**src/rtl/pc_pkg.sv**
```systemverilog
// Shared types and constants for the fetch-stage program-counter generator.
package pc_pkg;

  typedef enum logic [2:0] {
    SEL_SEQ,
    SEL_HOLD,
    SEL_BR,
    SEL_JMP,
    SEL_RET,
    SEL_EXC
  } next_sel_e;

  localparam logic [31:0] DEFAULT_RESET_VECTOR = 32'h0000_0000;
  localparam logic [31:0] DEFAULT_EXC_VECTOR   = 32'h0000_0080;

  // Targets are carried at the widest supported PC width; callers take the low bits.
  localparam int unsigned ALIGN_MAX_WIDTH = 64;

  function automatic logic [ALIGN_MAX_WIDTH-1:0] clear_low_bits(
    input logic [ALIGN_MAX_WIDTH-1:0] target,
    input int unsigned                inc
  );
    return target & ~(ALIGN_MAX_WIDTH'(inc) - ALIGN_MAX_WIDTH'(1));
  endfunction

endpackage

```
**src/rtl/pc_gen_ras_stack.sv**
```systemverilog
// Circular return-address stack: push overwrites the oldest entry when full,
// the count saturates at RAS_DEPTH and the pointer wraps modulo RAS_DEPTH.
module ras_stack #(
  parameter int unsigned WIDTH     = 32,
  parameter int unsigned RAS_DEPTH = 4
) (
  input  logic             clk,
  input  logic             i_reset,
  input  logic             i_push,
  input  logic             i_pop,
  input  logic             i_replace,
  input  logic             i_clear,
  input  logic [WIDTH-1:0] i_push_data,
  output logic [WIDTH-1:0] o_top,
  output logic             o_empty,
  output logic             o_full
);

  localparam int unsigned PTR_W = $clog2(RAS_DEPTH);
  localparam int unsigned CNT_W = $clog2(RAS_DEPTH + 1);

  logic [WIDTH-1:0] r_mem [RAS_DEPTH];
  logic [PTR_W-1:0] r_ptr;
  logic [CNT_W-1:0] r_count;
  logic [PTR_W-1:0] w_top_idx;

  // r_ptr is the next free slot, so the top entry sits one below it.
  assign w_top_idx = r_ptr - PTR_W'(1);
  assign o_top     = r_mem[w_top_idx];
  assign o_empty   = (r_count == '0);
  assign o_full    = (r_count == CNT_W'(RAS_DEPTH));

  // NOTE: state registers use non-blocking assignments so every flop samples
  // the pre-edge values regardless of the order the blocks are evaluated.
  always_ff @(posedge clk or posedge i_reset) begin
    if (i_reset) begin
      r_ptr   <= '0;
      r_count <= '0;
    end else if (i_clear) begin
      r_ptr   <= '0;
      r_count <= '0;
    end else if (i_push) begin
      r_ptr <= r_ptr + PTR_W'(1);
      if (!o_full) r_count <= r_count + CNT_W'(1);
    end else if (i_pop && !o_empty) begin
      r_ptr   <= r_ptr - PTR_W'(1);
      r_count <= r_count - CNT_W'(1);
    end else if (i_replace && o_empty) begin
      r_count <= CNT_W'(1);
    end
  end

  // NOTE: the entry array has no reset; only the pointer and count define
  // which entries are valid, and leaving storage unreset lets it map to RAM.
  always_ff @(posedge clk) begin
    if (!i_clear) begin
      if (i_push)         r_mem[r_ptr]     <= i_push_data;
      else if (i_replace) r_mem[w_top_idx] <= i_push_data;
    end
  end

endmodule

```
**src/rtl/pc_gen.sv**
```systemverilog
// Fetch program-counter generator: priority next-PC mux, PC/EPC registers and
// redirect flag. Optional return-address stack enabled by PC_GEN_RAS_EN.
module pc_gen
  import pc_pkg::*;
#(
  parameter int unsigned      WIDTH        = 32,
  parameter logic [WIDTH-1:0] RESET_VECTOR = WIDTH'(DEFAULT_RESET_VECTOR),
  parameter logic [WIDTH-1:0] EXC_VECTOR   = WIDTH'(DEFAULT_EXC_VECTOR),
  parameter int unsigned      INC          = 4,
  parameter int unsigned      RAS_DEPTH    = 4
) (
  input  logic             clk,
  input  logic             reset,
  input  logic             stall,
  input  logic             exc,
  input  logic             br_taken,
  input  logic [WIDTH-1:0] br_target,
  input  logic             jump,
  input  logic [WIDTH-1:0] jump_target,
  input  logic             call,
  input  logic             ret,
  output logic [WIDTH-1:0] pc_out,
  output logic [WIDTH-1:0] pc_plus_inc,
  output logic             redirect,
  output logic [WIDTH-1:0] epc,
  output logic             ras_empty,
  output logic             ras_full
);

  localparam logic [ALIGN_MAX_WIDTH-1:0] ALIGN_MASK_WIDE = clear_low_bits('1, INC);
  localparam logic [WIDTH-1:0]           ALIGN_MASK      = ALIGN_MASK_WIDE[WIDTH-1:0];
  localparam logic [WIDTH-1:0]           INC_W           = WIDTH'(INC);

`ifdef PC_GEN_RAS_EN
  localparam bit RAS_EN = 1'b1;
`else
  localparam bit RAS_EN = 1'b0;
`endif

  logic [WIDTH-1:0] r_pc;
  logic [WIDTH-1:0] r_epc;
  logic             r_redirect;

  next_sel_e        w_sel;
  logic [WIDTH-1:0] w_pc_next;
  logic             w_redirect_next;
  logic             w_ras_push;
  logic             w_ras_pop;
  logic             w_ras_replace;
  logic             w_ras_empty;
  logic [WIDTH-1:0] w_ras_top;

  assign pc_out      = r_pc;
  assign pc_plus_inc = r_pc + INC_W;
  assign redirect    = r_redirect;
  assign epc         = r_epc;
  assign ras_empty   = w_ras_empty;

  // NOTE: every output of a combinational block gets a default first so that
  // no path through the if/case chain leaves it unassigned (no latch).
  always_comb begin
    w_sel         = SEL_SEQ;
    w_ras_push    = 1'b0;
    w_ras_pop     = 1'b0;
    w_ras_replace = 1'b0;
    if (exc) begin
      w_sel = SEL_EXC;
    end else if (stall) begin
      w_sel = SEL_HOLD;
    end else if (br_taken) begin
      // A same-cycle jump belongs to a younger instruction being squashed.
      w_sel = SEL_BR;
    end else if (jump) begin
      w_sel = SEL_JMP;
      if (RAS_EN) begin
        if (call && ret) begin
          w_ras_replace = 1'b1;
          if (!w_ras_empty) w_sel = SEL_RET;
        end else if (ret) begin
          if (!w_ras_empty) begin
            w_ras_pop = 1'b1;
            w_sel     = SEL_RET;
          end
        end else if (call) begin
          w_ras_push = 1'b1;
        end
      end
    end
  end

  always_comb begin
    w_pc_next = pc_plus_inc;
    case (w_sel)
      SEL_HOLD: w_pc_next = r_pc;
      SEL_BR:   w_pc_next = br_target & ALIGN_MASK;
      SEL_JMP:  w_pc_next = jump_target & ALIGN_MASK;
      SEL_RET:  w_pc_next = w_ras_top & ALIGN_MASK;
      SEL_EXC:  w_pc_next = EXC_VECTOR & ALIGN_MASK;
      default:  w_pc_next = pc_plus_inc;
    endcase
  end

  assign w_redirect_next = (w_sel == SEL_EXC) || (w_sel == SEL_BR) ||
                           (w_sel == SEL_JMP) || (w_sel == SEL_RET);

  always_ff @(posedge clk or posedge reset) begin
    if (reset) begin
      r_pc       <= RESET_VECTOR;
      r_epc      <= '0;
      r_redirect <= 1'b0;
    end else begin
      r_pc       <= w_pc_next;
      r_redirect <= w_redirect_next;
      if (exc) r_epc <= r_pc;
    end
  end

`ifdef PC_GEN_RAS_EN
  ras_stack #(
    .WIDTH     (WIDTH),
    .RAS_DEPTH (RAS_DEPTH)
  ) u_ras_stack (
    .clk         (clk),
    .i_reset     (reset),
    .i_push      (w_ras_push),
    .i_pop       (w_ras_pop),
    .i_replace   (w_ras_replace),
    .i_clear     (exc),
    .i_push_data (pc_plus_inc),
    .o_top       (w_ras_top),
    .o_empty     (w_ras_empty),
    .o_full      (ras_full)
  );
`else
  logic w_unused_ras;

  assign w_ras_empty  = 1'b1;
  assign ras_full     = 1'b0;
  assign w_ras_top    = '0;
  assign w_unused_ras = ^{call, ret, w_ras_push, w_ras_pop, w_ras_replace};
`endif

endmodule

```
**config.mk**
```make
export PLATFORM = ihp-sg13g2
export DESIGN_NAME = pc_gen
export DESIGN_NICKNAME = d
export VERILOG_FILES = /design/src/rtl/pc_pkg.sv /design/src/rtl/pc_gen_ras_stack.sv /design/src/rtl/pc_gen.sv
export SDC_FILE = /design/constraint.sdc
export NUM_CORES = 1
export LEC_CHECK = 0
export BUFFER_PORTS_ARGS = -buffer_cell sg13g2_buf_2
export CORE_AREA = 25 25 180 183
export DETAILED_ROUTE_END_ITERATION = 8
export DIE_AREA = 0 0 205 208
export GPL_ROUTABILITY_DRIVEN = 0
export MAX_ROUTING_LAYER = Metal4
export PLACE_DENSITY_LB_ADDON = 0.25
export SLEW_MARGIN = 10
export SYNTH_ARGS = -nofsm -noshare
export SYNTH_HDL_FRONTEND = slang
export SYNTH_SLANG_ARGS = --single-unit
```
**constraint.sdc**
```tcl
create_clock -name clk -period 4.3 [get_ports clk]
set_input_delay 0.645 -clock clk [delete_from_list [all_inputs] [get_ports clk]]
set_output_delay 0.645 -clock clk [all_outputs]
set_load 0.005 [all_outputs]
```
==> results of run 1 <==
==> sequential cells by signal (all words and copies together) (netlist names) <==
| register | flops |
|---|---|
| pc_out | 30 |
| epc | 30 |
| redirect | 1 |
==> Yosys cell counts (all sizes together), types with 3 or more instances <==
library cell  instances  area [um^2]
a21o                  9          114
a21oi                41          383
a221oi                8          116
a22oi                30          325
and2                  9         81.6
and3                  3         38.1
and4                  5         74.4
buf                  53          539
dfrbpq               61         2990
inv                  29          158
mux2                 31          562
nand2                16          116
nand2b                3         27.2
nand3                11         99.8
nand3b                3         38.1
nand4                12          131
nor2                 26          189
nor2b                 4         36.3
nor3                  9         88.9
nor4                  9          131
o21ai                30          272
or2                   5         45.4
xnor2                25          363
xor2                  4         58.1
==> cell type report <==
class	count	area (um^2)
Tie cell	8	58.1
Timing Repair Buffer	201	1740
Clock buffer	17	749
Inverter	29	158
Fill cell	1548	14900
Sequential cell	61	2990
Clock inverter	3	16.3
Multi-Input combinational cell	297	3350
==> where the power goes <==
| part | switching [mW] | total [mW] | internal, mW |
|---|---|---|---|
| Combinational | 0.113 | 0.228 | 0.115 |
| Clock | 0.214 | 0.772 | 0.557 |
| Sequential | 0.0369 | 0.880 | 0.843 |
==> placed cells by master (no fill, tap or decap), types with 5 or more instances in the layout <==
cell type and n:
a22oi_1 30, buf_2 156, dfrbpq_1 61, nand4_1 12, buf_16 16, o21ai_1 30, nor2_1 26, a21o_1 9
nor4_1 6, inv_1 32, a21oi_1 39, buf_1 45, nand3_1 11, mux2_1 31, tielo 7, or2_1 5
a221oi_1 8, xnor2_1 25, and2_1 9, nor3_1 8, nand2_1 16
==> layer usage <==
metal / vias to the layer above / GRT usage [%] / part of all wire (%)
Metal2: 1704 / 16.2 / 52
Metal3: 57 / 11.1 / 46
Metal4: 0 / 0.0316 / 1.6
Metal1: 1935 / - / -
Metal5: - / - / 0
==> kinds of logic after synthesis <==
family	share of synthesized area, %
simple gates	16.3
xor+xnor	5.98
buf+inv	9.89
other cells	0.206
flops	42.4
compound gates	17.2
mux	7.98
==> path summary, 6_finish.rpt <==
path                           start  cells after the start               to
min in group asynchronous      reset                      2         redirect
hold / removal                epc[4]                      1           epc[4]
setup reg to reg           pc_out[5]                      6       pc_out[16]
setup / recovery           pc_out[5]                      6  pc_plus_inc[25]
hold reg to reg               epc[4]                      1           epc[4]
max in group asynchronous      reset                      5       pc_out[22]
==> worst reg2reg max path, stage delays in order, from the launching register on <==
cell and delay [ns]:
dfrbpq_1 0.25, nand4_1 0.40, nor2_1 0.33, buf_1 0.23
nand3_1 0.19, a21o_1 0.16, a22oi_1 0.07
==> flow_metrics.env, run 1 <==
export IMPL_clock_sinks=61
export IMPL_drc=0
export IMPL_dieArea_um2=42600
export IMPL_finalClockSkew_ns=0.00306
export IMPL_pin_count=171
export IMPL_via_count=3696
export IMPL_final_cells=616
export IMPL_wl_metal4_um=349
export IMPL_max_freq_ghz=0.388
export IMPL_area_growth_pct=28.6
export IMPL_slew_headroom_pct=82.5
export IMPL_crit_slowest_cell="nand4_1"
export IMPL_min_period_over_period_pct=59.9
export IMPL_finalSetupViolations=0
export IMPL_path_clk_slew_ns=0.03
export IMPL_numCtsBuffers=17
export IMPL_post_place_cells=596
export IMPL_wl_metal2_um=11100
export IMPL_ys_warnings_count=1
export IMPL_startpoint_type="flop"
export IMPL_slew_violations=0
export IMPL_failed_checks="max-fanout violations"
export IMPL_worst_path_max_fanout=8
export IMPL_synthFlopType="dfrbpq_1"
export IMPL_hp_class="reg -> reg"
export IMPL_fin_crit_ns=2.58
export IMPL_arrival_ns=1.93
export IMPL_grt_usage_pct=9.28
export IMPL_status="finished, violations left"
export IMPL_drv_fanout=1
export IMPL_postCtsHoldBufs=0
export IMPL_layout_drive_gt1_share_pct=29.2
export IMPL_antenna_cells=0
export IMPL_p_leak_nw=985
export IMPL_antenna_left=0
export IMPL_wl_per_cell_um=34.7
export IMPL_syn_avg_cell_area_um2=15.9
export IMPL_cts_tree="built"
export IMPL_nets=687
export IMPL_antenna_found_initial=0
export IMPL_start_util_pct=29.4
export IMPL_powerDensity_nw_per_um2=208
export IMPL_grt_pass1_vias=3992
export IMPL_cts_resized=0
export IMPL_critical_path_top_delay_family="simple AND/OR/NAND/NOR gates"
export IMPL_viasPerCell=6.00
export IMPL_cp_required_ns=3.65
export IMPL_end_kind="output pin"
export IMPL_pre_cts_slack_ns=2.01
export IMPL_critPathBufInv=2
export IMPL_drt_wl_total_um=21400
export IMPL_overflow=0
export IMPL_clockBufferDepth=2
export IMPL_ys_seq_area_share_pct=42.4
export IMPL_cts_root_buf="buf_8"
export IMPL_taps=0
export IMPL_design_area_um2=9060
export IMPL_syn_area_um2=7050
export IMPL_fin_ws_ns=1.72
export IMPL_synth_cells=442
export IMPL_grt_pass1_wl_um=30900
export IMPL_fin_util_pct=37.8
export IMPL_rsz0062_at_grt="false"
export IMPL_die_h_um=208
export IMPL_htreeDepth=4
export IMPL_core_region_area_um2=24000
export IMPL_placed_area_um2=8290
export IMPL_wl_metal3_um=9930
export IMPL_first_pass_iters=4
export IMPL_synth_distinct_cells=35
export IMPL_path_cells="nand4_1 -> or2_1 -> buf_1 -> nor4_1 -> xnor2_1 -> buf_2"
export IMPL_initialDrtViolationCount=157
export IMPL_cts_setup_buffers=0
export IMPL_io_buffers=156
export IMPL_vdd_ir_drop_worst_mv=3.81
export IMPL_worstSetupPathType="reg -> out"
export IMPL_p_total_mw=1.88
export IMPL_grt_max_degree=17
export IMPL_fin_tns_setup_ns=0
export IMPL_die_w_um=205
export IMPL_tightest_slew_ns=0.439
export IMPL_cap_violations=0
export IMPL_regToRegSetupSlack_ns=2.54
export IMPL_hold_violations=0
export IMPL_clk_latency_ns=0.29
export IMPL_hold_slack_ns=0.313
export IMPL_cpPeakStageDelay_ns=0.40
export IMPL_row_count=41
export IMPL_dp_final_hpwl_um=17500
export IMPL_ys_ff_latch=61
(Power assumes the default switching activity.)
==> run 2: changes to the inputs <==
Settings changed: ABC_AREA set to 1, CORE_AREA 25 25 180 183 to 25 25 164 167, DIE_AREA 0 0 205 208 to 0 0 189 192.
Clock period 4.3 ns to 2.3 ns, I/O delays scaled along.
==> run 2 against run 1 <==
The flow still finishes with violations (max-fanout violations). Sequential power grew 85%. Non-clock buffer count is 14 higher. Cell area is 9.3% lower. Die area decreased by 15%. Via count down 11%. Synthesized cell count decreased by 18%. Utilization up 4.7 points. Worst hold slack worse by 0.034 ns. Critical path type unchanged. Critical endpoint is now pc_plus_inc[29]. Largest power group unchanged. Highest routed layer unchanged.
==> flow_metrics.env, run 2 <==
export IMPL_design_area_um2=8210
export IMPL_end_kind="output pin"
export IMPL_start_util_pct=29.5
export IMPL_clockBufferDepth=2
export IMPL_clock_sinks=61
export IMPL_worst_path_max_fanout=7
export IMPL_synth_largest_area_cell="dfrbpq_1"
export IMPL_nets=644
export IMPL_regToRegStartpoint="pc_out[4]"
export IMPL_dp_final_hpwl_um=14600
export IMPL_final_cells=573
export IMPL_startpoint_type="flop"
export IMPL_drt_wl_total_um=17600
export IMPL_p_sw_mw=0.671
export IMPL_grt_usage_pct=9.08
export IMPL_cts_root_buf="buf_8"
export IMPL_die_w_um=189
export IMPL_p_sw_share_pct=19.2
export IMPL_ys_seq_area_share_pct=52.3
export IMPL_synth_area_leaders="dfrbpq_1 52%, a21oi_1 7.2%, a221oi_1 6.1%"
export IMPL_syn_area_um2=5710
export IMPL_die_h_um=192
export IMPL_cp_required_ns=1.96
export IMPL_powerDensity_nw_per_um2=424
export IMPL_yosysMostFrequentCell="dfrbpq_1"
export IMPL_pin_count=171
export IMPL_synth_common_cells="61 x dfrbpq_1, 47 x nor2_1, 45 x a21oi_1"
export IMPL_mostFrequentLayoutCells="159 x buf_2, 59 x dfrbpq_1, 54 x buf_1"
export IMPL_worstHoldEndpoint="pc_out[9]"
export IMPL_placed_area_um2=7270
export IMPL_area_sequential_um2=2990
export IMPL_synthFlopType="dfrbpq_1"
export IMPL_synth_distinct_cells=23
export IMPL_clk_latency_ns=0.29
export IMPL_dieArea_um2=36300
export IMPL_n_fill_cell=1226
export IMPL_regToRegSetupSlack_ns=0.50
export IMPL_syn_avg_cell_area_um2=15.8
export IMPL_critPathLaunch="pc_out[4]"
export IMPL_slew_violations=0
export IMPL_fin_crit_ns=2.21
export IMPL_sequentialPowerShare_pct=46.8
export IMPL_synth_cells=361
export IMPL_grt_pass1_wl_um=26000
export IMPL_vdd_ir_drop_worst_mv=9.44
export IMPL_arrival_ns=1.87
export IMPL_multi_input_area_um2=2310
export IMPL_path_clk_slew_ns=0.03
export IMPL_worstHoldStart="br_target[9]"
export IMPL_cap_violations=0
export IMPL_final_common_cell="buf_2"
export IMPL_layout_drive_gt1_share_pct=33.7
export IMPL_finalClockSkew_ns=0.00224
export IMPL_via_count=3293
export IMPL_first_pass_iters=4
export IMPL_drv_fanout=1
export IMPL_pwr_share_comb_pct=12.3
export IMPL_fin_tns_setup_ns=0
export IMPL_post_place_cells=537
export IMPL_rsz0062_at_grt="true"
export IMPL_cts_tree="built"
export IMPL_grt_max_degree=17
export IMPL_tightest_slew_ns=0.337
export IMPL_taps=0
export IMPL_hp_class="in -> reg"
export IMPL_initialDrtViolationCount=172
export IMPL_antenna_cells=0
export IMPL_postCtsHoldBufs=0
export IMPL_failed_checks="max-fanout violations"
export IMPL_r2r_end="pc_out[24]"
export IMPL_drc=0
export IMPL_antenna_left=0
export IMPL_r2r_cells=13
export IMPL_intPower_mw=2.81
export IMPL_htreeDepth=4
export IMPL_hold_violations=0
export IMPL_wl_per_cell_um=30.7
export IMPL_synth_top_cell_area_share_pct=52.3
export IMPL_row_count=37
export IMPL_grt_pass1_vias=3512
export IMPL_max_freq_ghz=0.452
export IMPL_numCtsBuffers=17
export IMPL_ys_ff_latch=61
export IMPL_status="finished, violations left"
export IMPL_min_period_over_period_pct=96.3
export IMPL_overflow=0
export IMPL_holdPathStages=3
export IMPL_pwr_share_clk_pct=40.9
export IMPL_p_leak_nw=745
export IMPL_io_buffers=156
export IMPL_core_region_area_um2=19300
export IMPL_worstSetupPathType="reg -> out"
export IMPL_finalSetupViolations=0
export IMPL_viasPerCell=5.75
export IMPL_antenna_found_initial=0
export IMPL_slew_headroom_pct=86.6
export IMPL_ys_warnings_count=1
export IMPL_area_growth_pct=43.9
run 2: cell types whose count changed in the layout (fill, tap and decap cells not counted), sizes merged, moves of 7 or more:
cell and change:
a21o -9, a221oi +16, buf +14, inv +11, mux2 -29, nand2 +15
nand4 -7, nor2 +21, o21ai -29, xnor2 -9
run 2: worst max path at each step:
stage | end | slack [ns] | cells after the start
after global placement | pc_plus_inc[26] | 0.07 | 10
after CTS | pc_plus_inc[21] | 0.004 | 11
final | pc_plus_inc[29] | 0.09 | 12
after floorplan | pc_plus_inc[26] | 0.37 | 9
after global routing | pc_plus_inc[29] | -0.1 | 12
after detailed placement | pc_plus_inc[26] | 0.05 | 10
run 2: cell families after synthesis:
group | share of synthesized area [%]
AO/OA/AOI/OAI | 19.3
XOR/XNOR | 4.32
buffers and inverters | 7.63
flip-flops | 52.3
multiplexers | 0.667
other | 0.254
AND/OR/NAND/NOR | 15.5
run 2: area by class of cell:
| type | instances | area share [%] |
|---|---|---|
| clock inverters | 3 | 0.199 |
| inverters | 40 | 2.65 |
| tie cells | 8 | 0.707 |
| flip-flops and latches | 61 | 36.4 |
| multi-input cells | 229 | 28.1 |
| repair buffers | 215 | 22.8 |
| clock buffers | 17 | 9.12 |
run 2: routing by layer:
| layer | track usage, % | wire length [um] |
|---|---|---|
| Metal2 | 15.9 | 9260 |
| Metal3 | 10.8 | 8270 |
| Metal4 | 0 | 70 |
| Metal5 | - | 0 |
run 2: critical path: stages (launching register included):
cell      delay, ns
dfrbpq_2       0.20
nand3_1        0.12
nor3_2         0.15
nand4_1        0.17
nor3_2         0.16
nand4_1        0.13
buf_4          0.12
nor3_2         0.09
buf_8          0.11
nand3_1        0.10
nand2_1        0.07
and2_1         0.09
buf_2          0.08
run 2: through the flow:
step	hold slack [ns]	utilization, %	worst slack [ns]	total power, mW
finish	0.280	42.5	0.0852	3.49
global route	0.269	42.5	-0.0967	3.63
CTS	0.261	41.9	0.00406	3.51
detailed placement	0.287	37.6	0.0478	2.07
global placement	0.284	37.6	0.0683	2.07
floorplan	0.282	-	0.365	1.81
run 2: power groups by stage:
| stage | registers (mW) | logic, mW | clock network [mW] |
|---|---|---|---|
| 6_report | 1.63 | 0.430 | 1.43 |
| 5_1_grt | 1.64 | 0.486 | 1.50 |
| 4_1_cts | 1.63 | 0.435 | 1.45 |
| 3_5_place_dp | 1.64 | 0.433 | 0 |
| 3_3_place_gp | 1.64 | 0.431 | 0 |
| 2_1_floorplan | 1.63 | 0.171 | 0 |
run 2: timing repair:
item,CTS,global route
setup endpoints to repair,17,16
resized for setup,2,9
pin swaps,4,11
setup buffers,4,12
==> run 3: changes to the inputs <==
Settings changed: CORE_AREA 25 25 164 167 to 25 25 142 145, DIE_AREA 0 0 189 192 to 0 0 167 170.
==> run 3 against run 2 <==
The run still ends with max-fanout violations unresolved. Total power shrank 17%. Worst setup slack got worse by 0.041 ns. Die area decreased by 22%. Critical endpoint is now pc_plus_inc[26]. Highest routed layer unchanged.
==> flow_metrics.env, run 3 (synthesized netlist as in run 2, its figures left out) <==
export IMPL_grt_pass1_wl_um=25200
export IMPL_clockBufferDepth=2
export IMPL_dieArea_um2=28400
export IMPL_p_sw_mw=0.587
export IMPL_max_freq_ghz=0.443
export IMPL_finalSetupViolations=0
export IMPL_antenna_cells=0
export IMPL_die_w_um=167
export IMPL_clk_latency_ns=0.33
export IMPL_taps=0
export IMPL_numCtsBuffers=17
export IMPL_area_growth_pct=39.4
export IMPL_cts_root_buf="buf_4"
export IMPL_clock_sinks=61
export IMPL_sequentialPowerShare_pct=56.4
export IMPL_grt_pass1_vias=3492
export IMPL_final_common_cell="buf_2"
export IMPL_slew_violations=0
export IMPL_slew_headroom_pct=84.4
export IMPL_post_place_cells=537
export IMPL_tightest_slew_ns=0.391
export IMPL_critPathLaunch="pc_out[2]"
export IMPL_p_leak_nw=399
export IMPL_drc=0
export IMPL_worstHoldStart="exc"
export IMPL_postCtsHoldBufs=0
export IMPL_grt_usage_pct=11.2
export IMPL_hp_class="in -> reg"
export IMPL_finalClockSkew_ns=0.00292
export IMPL_fin_crit_ns=2.26
export IMPL_start_util_pct=41.9
export IMPL_row_count=31
export IMPL_overflow=0
export IMPL_die_h_um=170
export IMPL_cts_tree="built"
export IMPL_layout_drive_gt1_share_pct=33.0
export IMPL_status="finished, violations left"
export IMPL_first_pass_iters=4
export IMPL_pin_count=171
export IMPL_path_clk_slew_ns=0.03
export IMPL_arrival_ns=1.91
export IMPL_pwr_share_clk_pct=28.7
export IMPL_worst_path_max_fanout=6
export IMPL_dp_final_hpwl_um=13900
export IMPL_io_buffers=156
export IMPL_fin_ws_ns=0.0446
export IMPL_failed_checks="max-fanout violations"
export IMPL_viasPerCell=5.73
export IMPL_cp_required_ns=1.96
export IMPL_rsz0062_at_grt="true"
export IMPL_initialDrtViolationCount=198
export IMPL_p_sw_share_pct=20.3
export IMPL_intPower_mw=2.30
export IMPL_worstSetupPathType="reg -> out"
export IMPL_p_total_mw=2.89
export IMPL_drt_wl_total_um=17100
export IMPL_regToRegStartpoint="pc_out[2]"
export IMPL_end_kind="output pin"
export IMPL_nets=658
export IMPL_core_region_area_um2=13600
export IMPL_cap_violations=0
export IMPL_drv_fanout=1
export IMPL_htreeDepth=4
export IMPL_hold_violations=0
export IMPL_pwr_share_comb_pct=14.9
export IMPL_antenna_left=0
export IMPL_powerDensity_nw_per_um2=363
export IMPL_antenna_found_initial=0
export IMPL_via_count=3365
export IMPL_startpoint_type="flop"
export IMPL_min_period_over_period_pct=98.1
export IMPL_pre_cts_slack_ns=0.0725
export IMPL_grt_max_degree=17
export IMPL_mostFrequentLayoutCells="159 x buf_2, 69 x buf_1, 59 x dfrbpq_1"
export IMPL_vdd_ir_drop_worst_mv=5.70
export IMPL_final_cells=587
export IMPL_wl_per_cell_um=29.1
## run 3: per-stage QoR
stage / instance area (um^2) / hold slack, ns / setup TNS (ns) / utilization, %
after floorplan: 5750 / 0.282 / 0 / -
after global placement: 7270 / 0.284 / 0 / 53.4
after detailed placement: 7270 / 0.287 / 0 / 53.4
after CTS: 7820 / 0.204 / 0 / 57.4
after global routing: 7960 / 0.200 / -1.48 / 58.5
final: 7960 / 0.211 / 0 / 58.5
## run 3: worst paths after layout
kind | slack (ns) | depth (start not counted) | end
max | 0.04 | 12 | pc_plus_inc[26]
min | 0.21 | 2 | epc[2]
max reg2reg | 0.49 | 13 | pc_out[25]
min reg2reg | 0.30 | 2 | epc[27]
max in group asynchronous | 1.38 | 4 | epc[14]
min in group asynchronous | 0.36 | 2 | pc_out[20]
## run 3: worst max-delay path, cell delays in order (launching register included)
cell and delay, ns:
dfrbpq_2 0.20, nand3_1 0.12, nor3_2 0.13, nand4_1 0.18, nor3_2 0.14, nand4_1 0.13
buf_2 0.13, buf_1 0.08, nor2_2 0.12, nand4_1 0.12, nand2_1 0.07, and2_1 0.09
buf_2 0.08
## run 3: power groups by stage
stage | Sequential (mW) | Combinational [mW] | Clock (mW)
final | 1.63 | 0.432 | 0.828
after global routing | 1.64 | 0.483 | 0.890
after CTS | 1.63 | 0.430 | 0.846
after detailed placement | 1.64 | 0.428 | 0
after global placement | 1.63 | 0.422 | 0
after floorplan | 1.63 | 0.171 | 0
## run 3: cell type report
| type | instances | area (um^2) |
|---|---|---|
| Tie cell | 8 | 58.1 |
| Clock buffer | 17 | 392 |
| Clock inverter | 3 | 16.3 |
| Inverter | 40 | 218 |
| Multi-Input combinational cell | 229 | 2320 |
| Sequential cell | 61 | 2990 |
| Timing Repair Buffer | 229 | 1970 |
| Fill cell | 770 | 5650 |
## run 3: repair_timing
item                                   4_1_cts  5_1_grt
setup buffers                               16       17
pin swaps                                    4       14
resized for setup                            4       10
setup endpoints to repair                   16       20
endpoints found under the hold margin        0        0
## run 3: per-layer routing
layer,vias to the layer above,routed length (um),global-route usage (%)
Metal4,0,207,0
Metal1,1744,-,-
Metal2,1570,9570,21.0
Metal5,-,0,-
Metal3,51,7320,12.2
